File: config.mk
export PLATFORM = asap7
export DESIGN_NAME = q_window_avg
export DESIGN_NICKNAME = d
export VERILOG_FILES = /design/src/rtl/q_window_avg_pkg.sv /design/src/rtl/Adder_nodsp.sv /design/src/rtl/Multiplier_nodsp_dsp.sv /design/src/rtl/q_ring_buf.sv /design/src/rtl/q_window_avg.sv
export SDC_FILE = /design/constraint.sdc
export NUM_CORES = 2
export LEC_CHECK = 0
export ABC_AREA = 1
export BUFFER_PORTS_ARGS = -buffer_cell BUFx2_ASAP7_75t_R
export CAP_MARGIN = 20
export CORE_ASPECT_RATIO = 1.75
export CORE_MARGIN = 1.5
export CORE_UTILIZATION = 55
export CORNER = BC
export CTS_CLUSTER_SIZE = 12
export DETAILED_ROUTE_END_ITERATION = 8
export PLACE_DENSITY = 0.76
export SYNTH_ARGS = -nofsm -noshare
export SYNTH_HDL_FRONTEND = slang
export SYNTH_SLANG_ARGS = --single-unit
File: constraint.sdc
# times in ps, capacitances in fF
create_clock -name clk -period 3150 [get_ports clk]
set_clock_uncertainty 15 [all_clocks]
set_input_delay 0 -clock clk [delete_from_list [all_inputs] [get_ports clk]]
set_output_delay 0 -clock clk [all_outputs]
set_load 5 [all_outputs]
File: src/rtl/q_window_avg_pkg.sv
// Shared constants and single-precision arithmetic helpers for the Q window averager
// and the arithmetic pipelines it time-multiplexes.
package q_window_avg_pkg;

    localparam int unsigned SINGLE   = 32;
    localparam logic        ENA_MATH = 1'b1;
    localparam logic        ADD_OP   = 1'b1;
    localparam logic        SUB_OP   = 1'b0;
    localparam logic [31:0] QNAN     = 32'h7FC00000;

    localparam logic [2:0] StIdle = 3'd0;
    localparam logic [2:0] StAdd  = 3'd1;
    localparam logic [2:0] StSub  = 3'd2;
    localparam logic [2:0] StMul  = 3'd3;
    localparam logic [2:0] StOut  = 3'd4;

    function automatic logic is_nan(input logic [31:0] x);
        return (x[30:23] == 8'hFF) && (x[22:0] != 23'd0);
    endfunction

    // Round-to-nearest-even add; negate_b turns it into a - b. Exact x - x gives +0.
    function automatic logic [31:0] fp_add(input logic [31:0] a, input logic [31:0] b,
                                           input logic negate_b);
        logic [31:0] bb, big, sml;
        logic [27:0] mb, ms, mask;
        logic [24:0] rm;
        logic        rnd;
        int          eb, es, er, d;
        bb = {b[31] ^ negate_b, b[30:0]};
        if (is_nan(a)) return a;
        if (is_nan(b)) return b;
        if (a[30:23] == 8'hFF) return (bb[30:23] == 8'hFF && bb[31] != a[31]) ? QNAN : a;
        if (bb[30:23] == 8'hFF) return bb;
        if (a[30:0] >= bb[30:0]) begin
            big = a;
            sml = bb;
        end else begin
            big = bb;
            sml = a;
        end
        eb = (big[30:23] == 8'd0) ? 1 : {24'd0, big[30:23]};
        es = (sml[30:23] == 8'd0) ? 1 : {24'd0, sml[30:23]};
        mb = {1'b0, big[30:23] != 8'd0, big[22:0], 3'b000};
        ms = {1'b0, sml[30:23] != 8'd0, sml[22:0], 3'b000};
        d  = eb - es;
        if (d > 26) begin
            ms = {27'd0, |ms};
        end else begin
            mask = (28'd1 << d) - 28'd1;
            ms   = (ms >> d) | {27'd0, |(ms & mask)};
        end
        er = eb;
        if (big[31] == sml[31]) begin
            mb = mb + ms;
            if (mb[27]) begin
                mb = {1'b0, mb[27:2], mb[1] | mb[0]};
                er = er + 1;
            end
        end else begin
            mb = mb - ms;
            if (mb == 28'd0) return 32'h0;
            for (int i = 0; i < 26; i++) begin
                if (!mb[26] && er > 1) begin
                    mb = mb << 1;
                    er = er - 1;
                end
            end
        end
        rnd = mb[2] & (mb[1] | mb[0] | mb[3]);
        rm  = {1'b0, mb[26:3]} + {24'd0, rnd};
        if (rm[24]) begin
            rm = rm >> 1;
            er = er + 1;
        end
        if (er >= 255) return {big[31], 8'hFF, 23'd0};
        if (!rm[23]) er = 0;
        return {big[31], er[7:0], rm[22:0]};
    endfunction

    function automatic logic [31:0] fp_mul(input logic [31:0] a, input logic [31:0] b);
        logic        s, rnd, sticky;
        logic [47:0] p, mask;
        logic [24:0] rm;
        int          ea, eb, e, sh;
        s = a[31] ^ b[31];
        if (is_nan(a)) return a;
        if (is_nan(b)) return b;
        if (a[30:23] == 8'hFF) return (b[30:0] == 31'd0) ? QNAN : {s, 8'hFF, 23'd0};
        if (b[30:23] == 8'hFF) return (a[30:0] == 31'd0) ? QNAN : {s, 8'hFF, 23'd0};
        if (a[30:0] == 31'd0 || b[30:0] == 31'd0) return {s, 31'd0};
        ea = (a[30:23] == 8'd0) ? 1 : {24'd0, a[30:23]};
        eb = (b[30:23] == 8'd0) ? 1 : {24'd0, b[30:23]};
        p  = {24'd0, a[30:23] != 8'd0, a[22:0]} * {24'd0, b[30:23] != 8'd0, b[22:0]};
        e  = ea + eb - 127;
        if (p[47]) e = e + 1;
        else p = p << 1;
        for (int i = 0; i < 47; i++) begin
            if (!p[47] && e > 1) begin
                p = p << 1;
                e = e - 1;
            end
        end
        if (e < 1) begin
            sh = 1 - e;
            if (sh > 47) begin
                p = {47'd0, |p};
            end else begin
                mask   = (48'd1 << sh) - 48'd1;
                sticky = |(p & mask);
                p      = (p >> sh) | {47'd0, sticky};
            end
            e = 1;
        end
        rnd = p[23] & ((|p[22:0]) | p[24]);
        rm  = {1'b0, p[47:24]} + {24'd0, rnd};
        if (rm[24]) begin
            rm = rm >> 1;
            e  = e + 1;
        end
        if (e >= 255) return {s, 8'hFF, 23'd0};
        if (!rm[23]) e = 0;
        return {s, e[7:0], rm[22:0]};
    endfunction

endpackage

File: src/rtl/Adder_nodsp.sv
// Pipelined single-precision adder/subtractor: result appears LAT enabled clocks after
// its operands. add_sub high selects addition.
module Adder_nodsp
    import q_window_avg_pkg::*;
#(
    parameter int unsigned LAT = 7
) (
    input  logic        clk,
    input  logic        aclr,
    input  logic        clk_en,
    input  logic        add_sub,
    input  logic [31:0] dataa,
    input  logic [31:0] datab,
    output logic [31:0] result
);

    logic [31:0] pipe_q [LAT];

    always_ff @(posedge clk) begin
        if (aclr) begin
            for (int i = 0; i < int'(LAT); i++) pipe_q[i] <= '0;
        end else if (clk_en) begin
            pipe_q[0] <= fp_add(dataa, datab, add_sub == SUB_OP);
            for (int i = 1; i < int'(LAT); i++) pipe_q[i] <= pipe_q[i-1];
        end
    end

    assign result = pipe_q[LAT-1];

endmodule

File: src/rtl/Multiplier_nodsp_dsp.sv
// Pipelined single-precision multiplier: result appears LAT enabled clocks after its
// operands.
module Multiplier_nodsp_dsp
    import q_window_avg_pkg::*;
#(
    parameter int unsigned LAT = 5
) (
    input  logic        clk,
    input  logic        aclr,
    input  logic        clk_en,
    input  logic [31:0] dataa,
    input  logic [31:0] datab,
    output logic [31:0] result
);

    logic [31:0] pipe_q [LAT];

    always_ff @(posedge clk) begin
        if (aclr) begin
            for (int i = 0; i < int'(LAT); i++) pipe_q[i] <= '0;
        end else if (clk_en) begin
            pipe_q[0] <= fp_mul(dataa, datab);
            for (int i = 1; i < int'(LAT); i++) pipe_q[i] <= pipe_q[i-1];
        end
    end

    assign result = pipe_q[LAT-1];

endmodule

File: src/rtl/q_ring_buf.sv
// Sample history ring: synchronous write at wr_ptr, combinational read of the entry
// about to be overwritten.
module q_ring_buf #(
    parameter int unsigned WIDTH = 32,
    parameter int unsigned DEPTH = 8,
    parameter int unsigned AW    = $clog2(DEPTH)
) (
    input  logic             clk,
    input  logic             rst,
    input  logic             we,
    input  logic [WIDTH-1:0] wdata,
    output logic [WIDTH-1:0] rdata,
    output logic [AW-1:0]    wr_ptr
);

    logic [WIDTH-1:0] mem_q [DEPTH];
    logic [AW-1:0]    ptr_q;

    always_ff @(posedge clk) begin
        if (rst) begin
            for (int i = 0; i < int'(DEPTH); i++) mem_q[i] <= '0;
            ptr_q <= '0;
        end else if (we) begin
            mem_q[ptr_q] <= wdata;
            ptr_q        <= (ptr_q == AW'(DEPTH - 1)) ? '0 : ptr_q + 1'b1;
        end
    end

    assign rdata  = mem_q[ptr_q];
    assign wr_ptr = ptr_q;

endmodule

File: src/rtl/q_window_avg.sv
// Sliding-window mean of the Q stream using one shared adder and one multiplier,
// sequenced by a small FSM: sum += new, sum -= oldest, avg = sum * 1/DEPTH.
module q_window_avg
    import q_window_avg_pkg::*;
#(
    parameter int unsigned       WIDTH     = SINGLE,
    parameter int unsigned       DEPTH     = 8,
    parameter int unsigned       AW        = $clog2(DEPTH),
    parameter int unsigned       ADD_LAT   = 7,
    parameter int unsigned       MUL_LAT   = 5,
    parameter logic [WIDTH-1:0]  INV_DEPTH = 32'h3E000000
) (
    input  logic             clk,
    input  logic             rst,
    input  logic             sta,
    input  logic [WIDTH-1:0] Q,
    output logic [WIDTH-1:0] Q_avg,
    output logic             done_sig,
    output logic             busy,
    output logic             overrun
);

    localparam int unsigned MaxLat = (ADD_LAT > MUL_LAT) ? ADD_LAT : MUL_LAT;
    localparam int unsigned CntW   = $clog2(MaxLat + 1);

    logic [2:0]       state_q, state_d;
    logic [CntW-1:0]  cnt_q, cnt_d;
    logic             phase_end, overrun_q;
    logic [WIDTH-1:0] q_new_q, q_old_q, sum_q, sum_tmp_q, q_avg_q;
    logic [WIDTH-1:0] add_a, add_b, add_res, mul_res, ring_rd;
    logic             add_op;
    logic [AW-1:0]    wr_ptr;

    // Each phase holds its operands for LAT+1 cycles and takes the result on the last one.
    always_comb begin
        state_d   = state_q;
        cnt_d     = '0;
        phase_end = 1'b0;
        case (state_q)
            StIdle: if (sta) state_d = StAdd;
            StAdd, StSub: begin
                phase_end = (cnt_q == CntW'(ADD_LAT));
                cnt_d     = cnt_q + 1'b1;
                if (phase_end) begin
                    cnt_d   = '0;
                    state_d = (state_q == StAdd) ? StSub : StMul;
                end
            end
            StMul: begin
                phase_end = (cnt_q == CntW'(MUL_LAT));
                cnt_d     = cnt_q + 1'b1;
                if (phase_end) begin
                    cnt_d   = '0;
                    state_d = StOut;
                end
            end
            StOut:   state_d = StIdle;
            default: state_d = StIdle;
        endcase
    end

    assign add_a  = (state_q == StSub) ? sum_tmp_q : sum_q;
    assign add_b  = (state_q == StSub) ? q_old_q : q_new_q;
    assign add_op = (state_q == StSub) ? SUB_OP : ADD_OP;

    always_ff @(posedge clk) begin
        if (rst) begin
            state_q   <= StIdle;
            cnt_q     <= '0;
            q_new_q   <= '0;
            q_old_q   <= '0;
            sum_q     <= '0;
            sum_tmp_q <= '0;
            q_avg_q   <= '0;
            overrun_q <= 1'b0;
        end else begin
            state_q <= state_d;
            cnt_q   <= cnt_d;
            if (state_q == StIdle && sta) begin
                q_new_q <= Q;
                q_old_q <= ring_rd;
            end
            if (phase_end) begin
                case (state_q)
                    StAdd:   sum_tmp_q <= add_res;
                    StSub:   sum_q     <= add_res;
                    StMul:   q_avg_q   <= mul_res;
                    default: ;
                endcase
            end
            if (sta && state_q != StIdle) overrun_q <= 1'b1;
        end
    end

    q_ring_buf #(
        .WIDTH (WIDTH),
        .DEPTH (DEPTH),
        .AW    (AW)
    ) u_ring (
        .clk    (clk),
        .rst    (rst),
        .we     (state_q == StSub && phase_end),
        .wdata  (q_new_q),
        .rdata  (ring_rd),
        .wr_ptr (wr_ptr)
    );

    Adder_nodsp #(
        .LAT (ADD_LAT)
    ) u_add (
        .clk     (clk),
        .aclr    (1'b0),
        .clk_en  (ENA_MATH),
        .add_sub (add_op),
        .dataa   (add_a),
        .datab   (add_b),
        .result  (add_res)
    );

    Multiplier_nodsp_dsp #(
        .LAT (MUL_LAT)
    ) u_mul (
        .clk    (clk),
        .aclr   (1'b0),
        .clk_en (ENA_MATH),
        .dataa  (sum_q),
        .datab  (INV_DEPTH),
        .result (mul_res)
    );

    assign Q_avg    = q_avg_q;
    assign done_sig = (state_q == StOut);
    assign busy     = (state_q != StIdle);
    assign overrun  = overrun_q;

endmodule
==> flow_metrics.tcl <==
set metrics [dict create \
    num-nets-final 7525 \
    hold-path-cell-count 1 \
    grt_max_degree 90 \
    rr_startpoint "state_q[1]" \
    place.port_buffers 69 \
    vias 62200 \
    antenna_cells 0 \
    required_time_of_the_worst_setup_path_ps 3202 \
    r2r-end "u_add.pipe_q[0][5]" \
    synth.yosys.seq_area_share 0.284 \
    criticalPathCategory "register to register" \
    cts-buffers-inserted 77 \
    drtPass1Iterations 7 \
    largest_family_of_logic_cells_by_synthesized_area "compound AO/OA/AOI/OAI gates" \
    path_buf_inv 27 \
    path_delay_family "simple AND/OR/NAND/NOR gates" \
    setup.worst_path.start_class "register" \
    die_w_um 32.4 \
    fillers 7641 \
    clock_sink_count 810 \
    netlist_instances 7149 \
    grt_first_pass_wirelength_um 31600 \
    timing.final.max_slew_violations 0 \
    synth_fp_nets 7195 \
    synth.distinct_cells 56 \
    relSlewSlack 0.0446 \
    post_dp_cell_area_um2 833 \
    synth-main-ff-cell "DFFHQNx1" \
    die_area_um2 1760 \
    root_buffer "BUFx16f" \
    fp.coreArea_um2 1510 \
    worstSkewPairLatency_ps 85 \
    crit_arrival_ps 3120 \
    drtIter0Drc 1168 \
    fmaxAchievable_ghz 0.326 \
    finish.utilization 0.596 \
    run_status "completed" \
    timing.final.hold_violations 0 \
    layout_common_cells "INVx1 (1327), DFFHQNx1 (807), NAND2x1 (732), OAI21x1 (570), NOR2x1 (524)" \
    synth_xor_area_frac 0.0449 \
    drt_drc_violations_left 0 \
    die_y_um 54.5 \
    wirelength_um 21400 \
    track_usage 0.142 \
    yosys.area_share.adder 0.00396 \
    initial_utilization 0.552 \
    dpl_worst_slack_ps -101 \
    cp-end-kind "register" \
    number_of_buffers_between_clock_root_and_the_deepest_sink 3 \
    r2r_slack_ps 82 \
    async_reset_ff_frac 0 \
    worst_setup_hold_path_clk_slew_ps 11 \
    avgViaCountPerCell 7.81 \
    cpMostUsedCell "NAND2x1" \
    cp_slowest_stage_delay_ps 61 \
    synth_area_um2 832 \
    final-setup-viol-count 0 \
    dp_hpwl_um 16200 \
    syn_to_final_growth_pct 7.92 \
    gpl.final_weighted_congestion 0.697 \
    crit_path_max_fanout 28 \
    commonest_non_fill_non_tap_cell_in_the_layout "INVx1" \
    cap_violations 0 \
    drtAntennaViolNets 0 \
    critPathSlowestCell "DFFHQNx3" \
    finalSetupTns_ps 0 \
    number_of_global_route_vias_before_repair 57500 \
    layout_worst_path_cycle_share 0.974 \
    grt-ovfl-total 0 \
    hp-start "u_add.pipe_q[3][21]" \
    rr_worst_depth 158 \
    synth_simple_gate_area_frac 0.239 \
    post-route-min-period_ps 3068 \
    cts.htree.levels 3 \
    ys.warnings.count 1 \
    drive_above_1_share 0.254 \
    core.rowCount 190 \
    whs_endpoint "u_add.pipe_q[4][21]" \
    synthesis.area_per_instance_um2 0.116 \
    least_setup_slack_across_all_paths_after_layout_ps 82.4 \
    compound_gate_fraction_of_synth_area 0.310 \
    ys_seq_elements 810 \
    cts_tree "built" \
    drt-wirelength-per-cell_um 2.69 \
    top_level_ports 70 \
    holdCritPathClass "register to register" \
    finalInstanceArea_um2 898 \
    worst-slew-pin-transition_ps 306 \
]
flip-flops by register name (all words and copies together) (netlist names):
register,count
state_q,3
u_mul.pipe_q,160
u_ring.mem_q,256
sum_tmp_q,32
cnt_q,3
sum_q,32
q_old_q,32
q_new_q,32
u_ring.wr_ptr,3
overrun,1
Q_avg,32
u_add.pipe_q,224
metrics by stage:
stage | std cells | hold WS [ps]
after floorplan | 7149 | -9.43
after global placement | 7513 | 2.13
after detailed placement | 7521 | 2.11
after CTS | 7914 | 0.929
after global routing | 7970 | 4.37
final | 7970 | 3.54
metal layers:
layer / share of wire / wire length, um / up-vias / global-route usage
M6: 0.0021 / 46 / 25 / 0.00250
M3: 0.56 / 11900 / 3817 / 0.336
M1: - / - / 23900 / -
M4: 0.090 / 1920 / 662 / 0.0246
M7: 0.0076 / 162 / - / 0.00887
M2: 0.27 / 5830 / 33800 / 0.249
M5: 0.073 / 1580 / 36 / 0.0669
cell type report:
type                       count  area [um2]  area share
timing repair buffer         607        51.8      0.0577
clock buffer                  86        33.3      0.0371
inverter                    1373        61.2      0.0682
tap                          476        13.9      0.0155
sequential                   810         236       0.263
multi-input combinational   4610         498       0.555
clock inverter                 8        3.51     0.00391
synth_stat cells (6+ instances only):
| cell type | instances | area share |
|---|---|---|
| BUFx2 | 233 | 0.020 |
| OAI21x1 | 570 | 0.080 |
| OR2x4 | 6 | 0.00084 |
| NOR3x1 | 50 | 0.0096 |
| NOR2x2 | 47 | 0.0082 |
| XNOR2x2 | 23 | 0.0044 |
| AND3x1 | 95 | 0.010 |
| AND4x2 | 8 | 0.0011 |
| AOI22x1 | 39 | 0.0068 |
| NAND2x1 | 736 | 0.077 |
| BUFx3 | 19 | 0.0020 |
| BUFx6f | 49 | 0.0086 |
| AOI221x1 | 18 | 0.0044 |
| AND4x1 | 10 | 0.0012 |
| DFFHQNx1 | 810 | 0.28 |
| BUFx16f | 8 | 0.0031 |
| INVx1 | 1331 | 0.070 |
| OAI22x1 | 6 | 0.0011 |
| NAND3x1 | 162 | 0.031 |
| BUFx8 | 12 | 0.0025 |
| NOR2x1 | 528 | 0.056 |
| INVx2 | 30 | 0.0021 |
| AND5x1 | 11 | 0.0015 |
| BUFx4f | 10 | 0.0014 |
| AO21x1 | 513 | 0.054 |
| INVx4 | 6 | 0.00063 |
| AOI21x1 | 375 | 0.053 |
| AO32x1 | 285 | 0.040 |
| FAx1 | 11 | 0.0027 |
| AO21x2 | 9 | 0.0011 |
| XOR2x2 | 210 | 0.040 |
| BUFx12f | 15 | 0.0047 |
| OA211x2 | 89 | 0.012 |
| AND2x2 | 247 | 0.026 |
| NAND2x2 | 57 | 0.010 |
| AO221x1 | 11 | 0.0019 |
| AO22x1 | 39 | 0.0061 |
| OR2x2 | 32 | 0.0034 |
| MAJx2 | 8 | 0.0013 |
| OA21x2 | 391 | 0.048 |
how the worst max path moves through the flow:
stage                     slack, ps                   to  cells past startpoint  startpoint
after floorplan                 296  u_add.pipe_q[0][11]                    147  state_q[1]
after global placement          -81   u_add.pipe_q[0][6]                    152  state_q[2]
after detailed placement       -101   u_add.pipe_q[0][5]                    151  state_q[2]
after CTS                        17  u_add.pipe_q[0][24]                    156  state_q[2]
after global routing            -10   u_add.pipe_q[0][2]                    161  state_q[1]
final                            82   u_add.pipe_q[0][5]                    158  state_q[1]
kinds of logic (layout without fill, tap and decap cells):
group / count (synthesis) / after routing
AOI/OAI and AO/OA: 2353 / 2353
and+or+nand+nor: 2005 / 2005
buffers and inverters: 1729 / 2074
DFF: 810 / 810
xor gates and xnor gates: 233 / 233
adders and majority gates: 19 / 19
worst reg2reg max path, delay by kind of cell (launching register included):
family,cells,stage delay (ps)
xor gates and xnor gates,6,192
DFF,1,61
buffers and inverters,27,573
AOI/OAI and AO/OA,45,915
and+or+nand+nor,80,1302
timing repair:
item                       in CTS  in global routing
hold endpoints to repair       70                  0
gates cloned                    0                  0
pin swaps                      10                 26
setup endpoints to repair      31                 31
setup buffers                  33                 56
gates resized for setup         0                 11
hold buffers                  266                  0
Power is not shown: default switching activity piles up to over one toggle a cycle in this logic, so the estimate is an artifact.
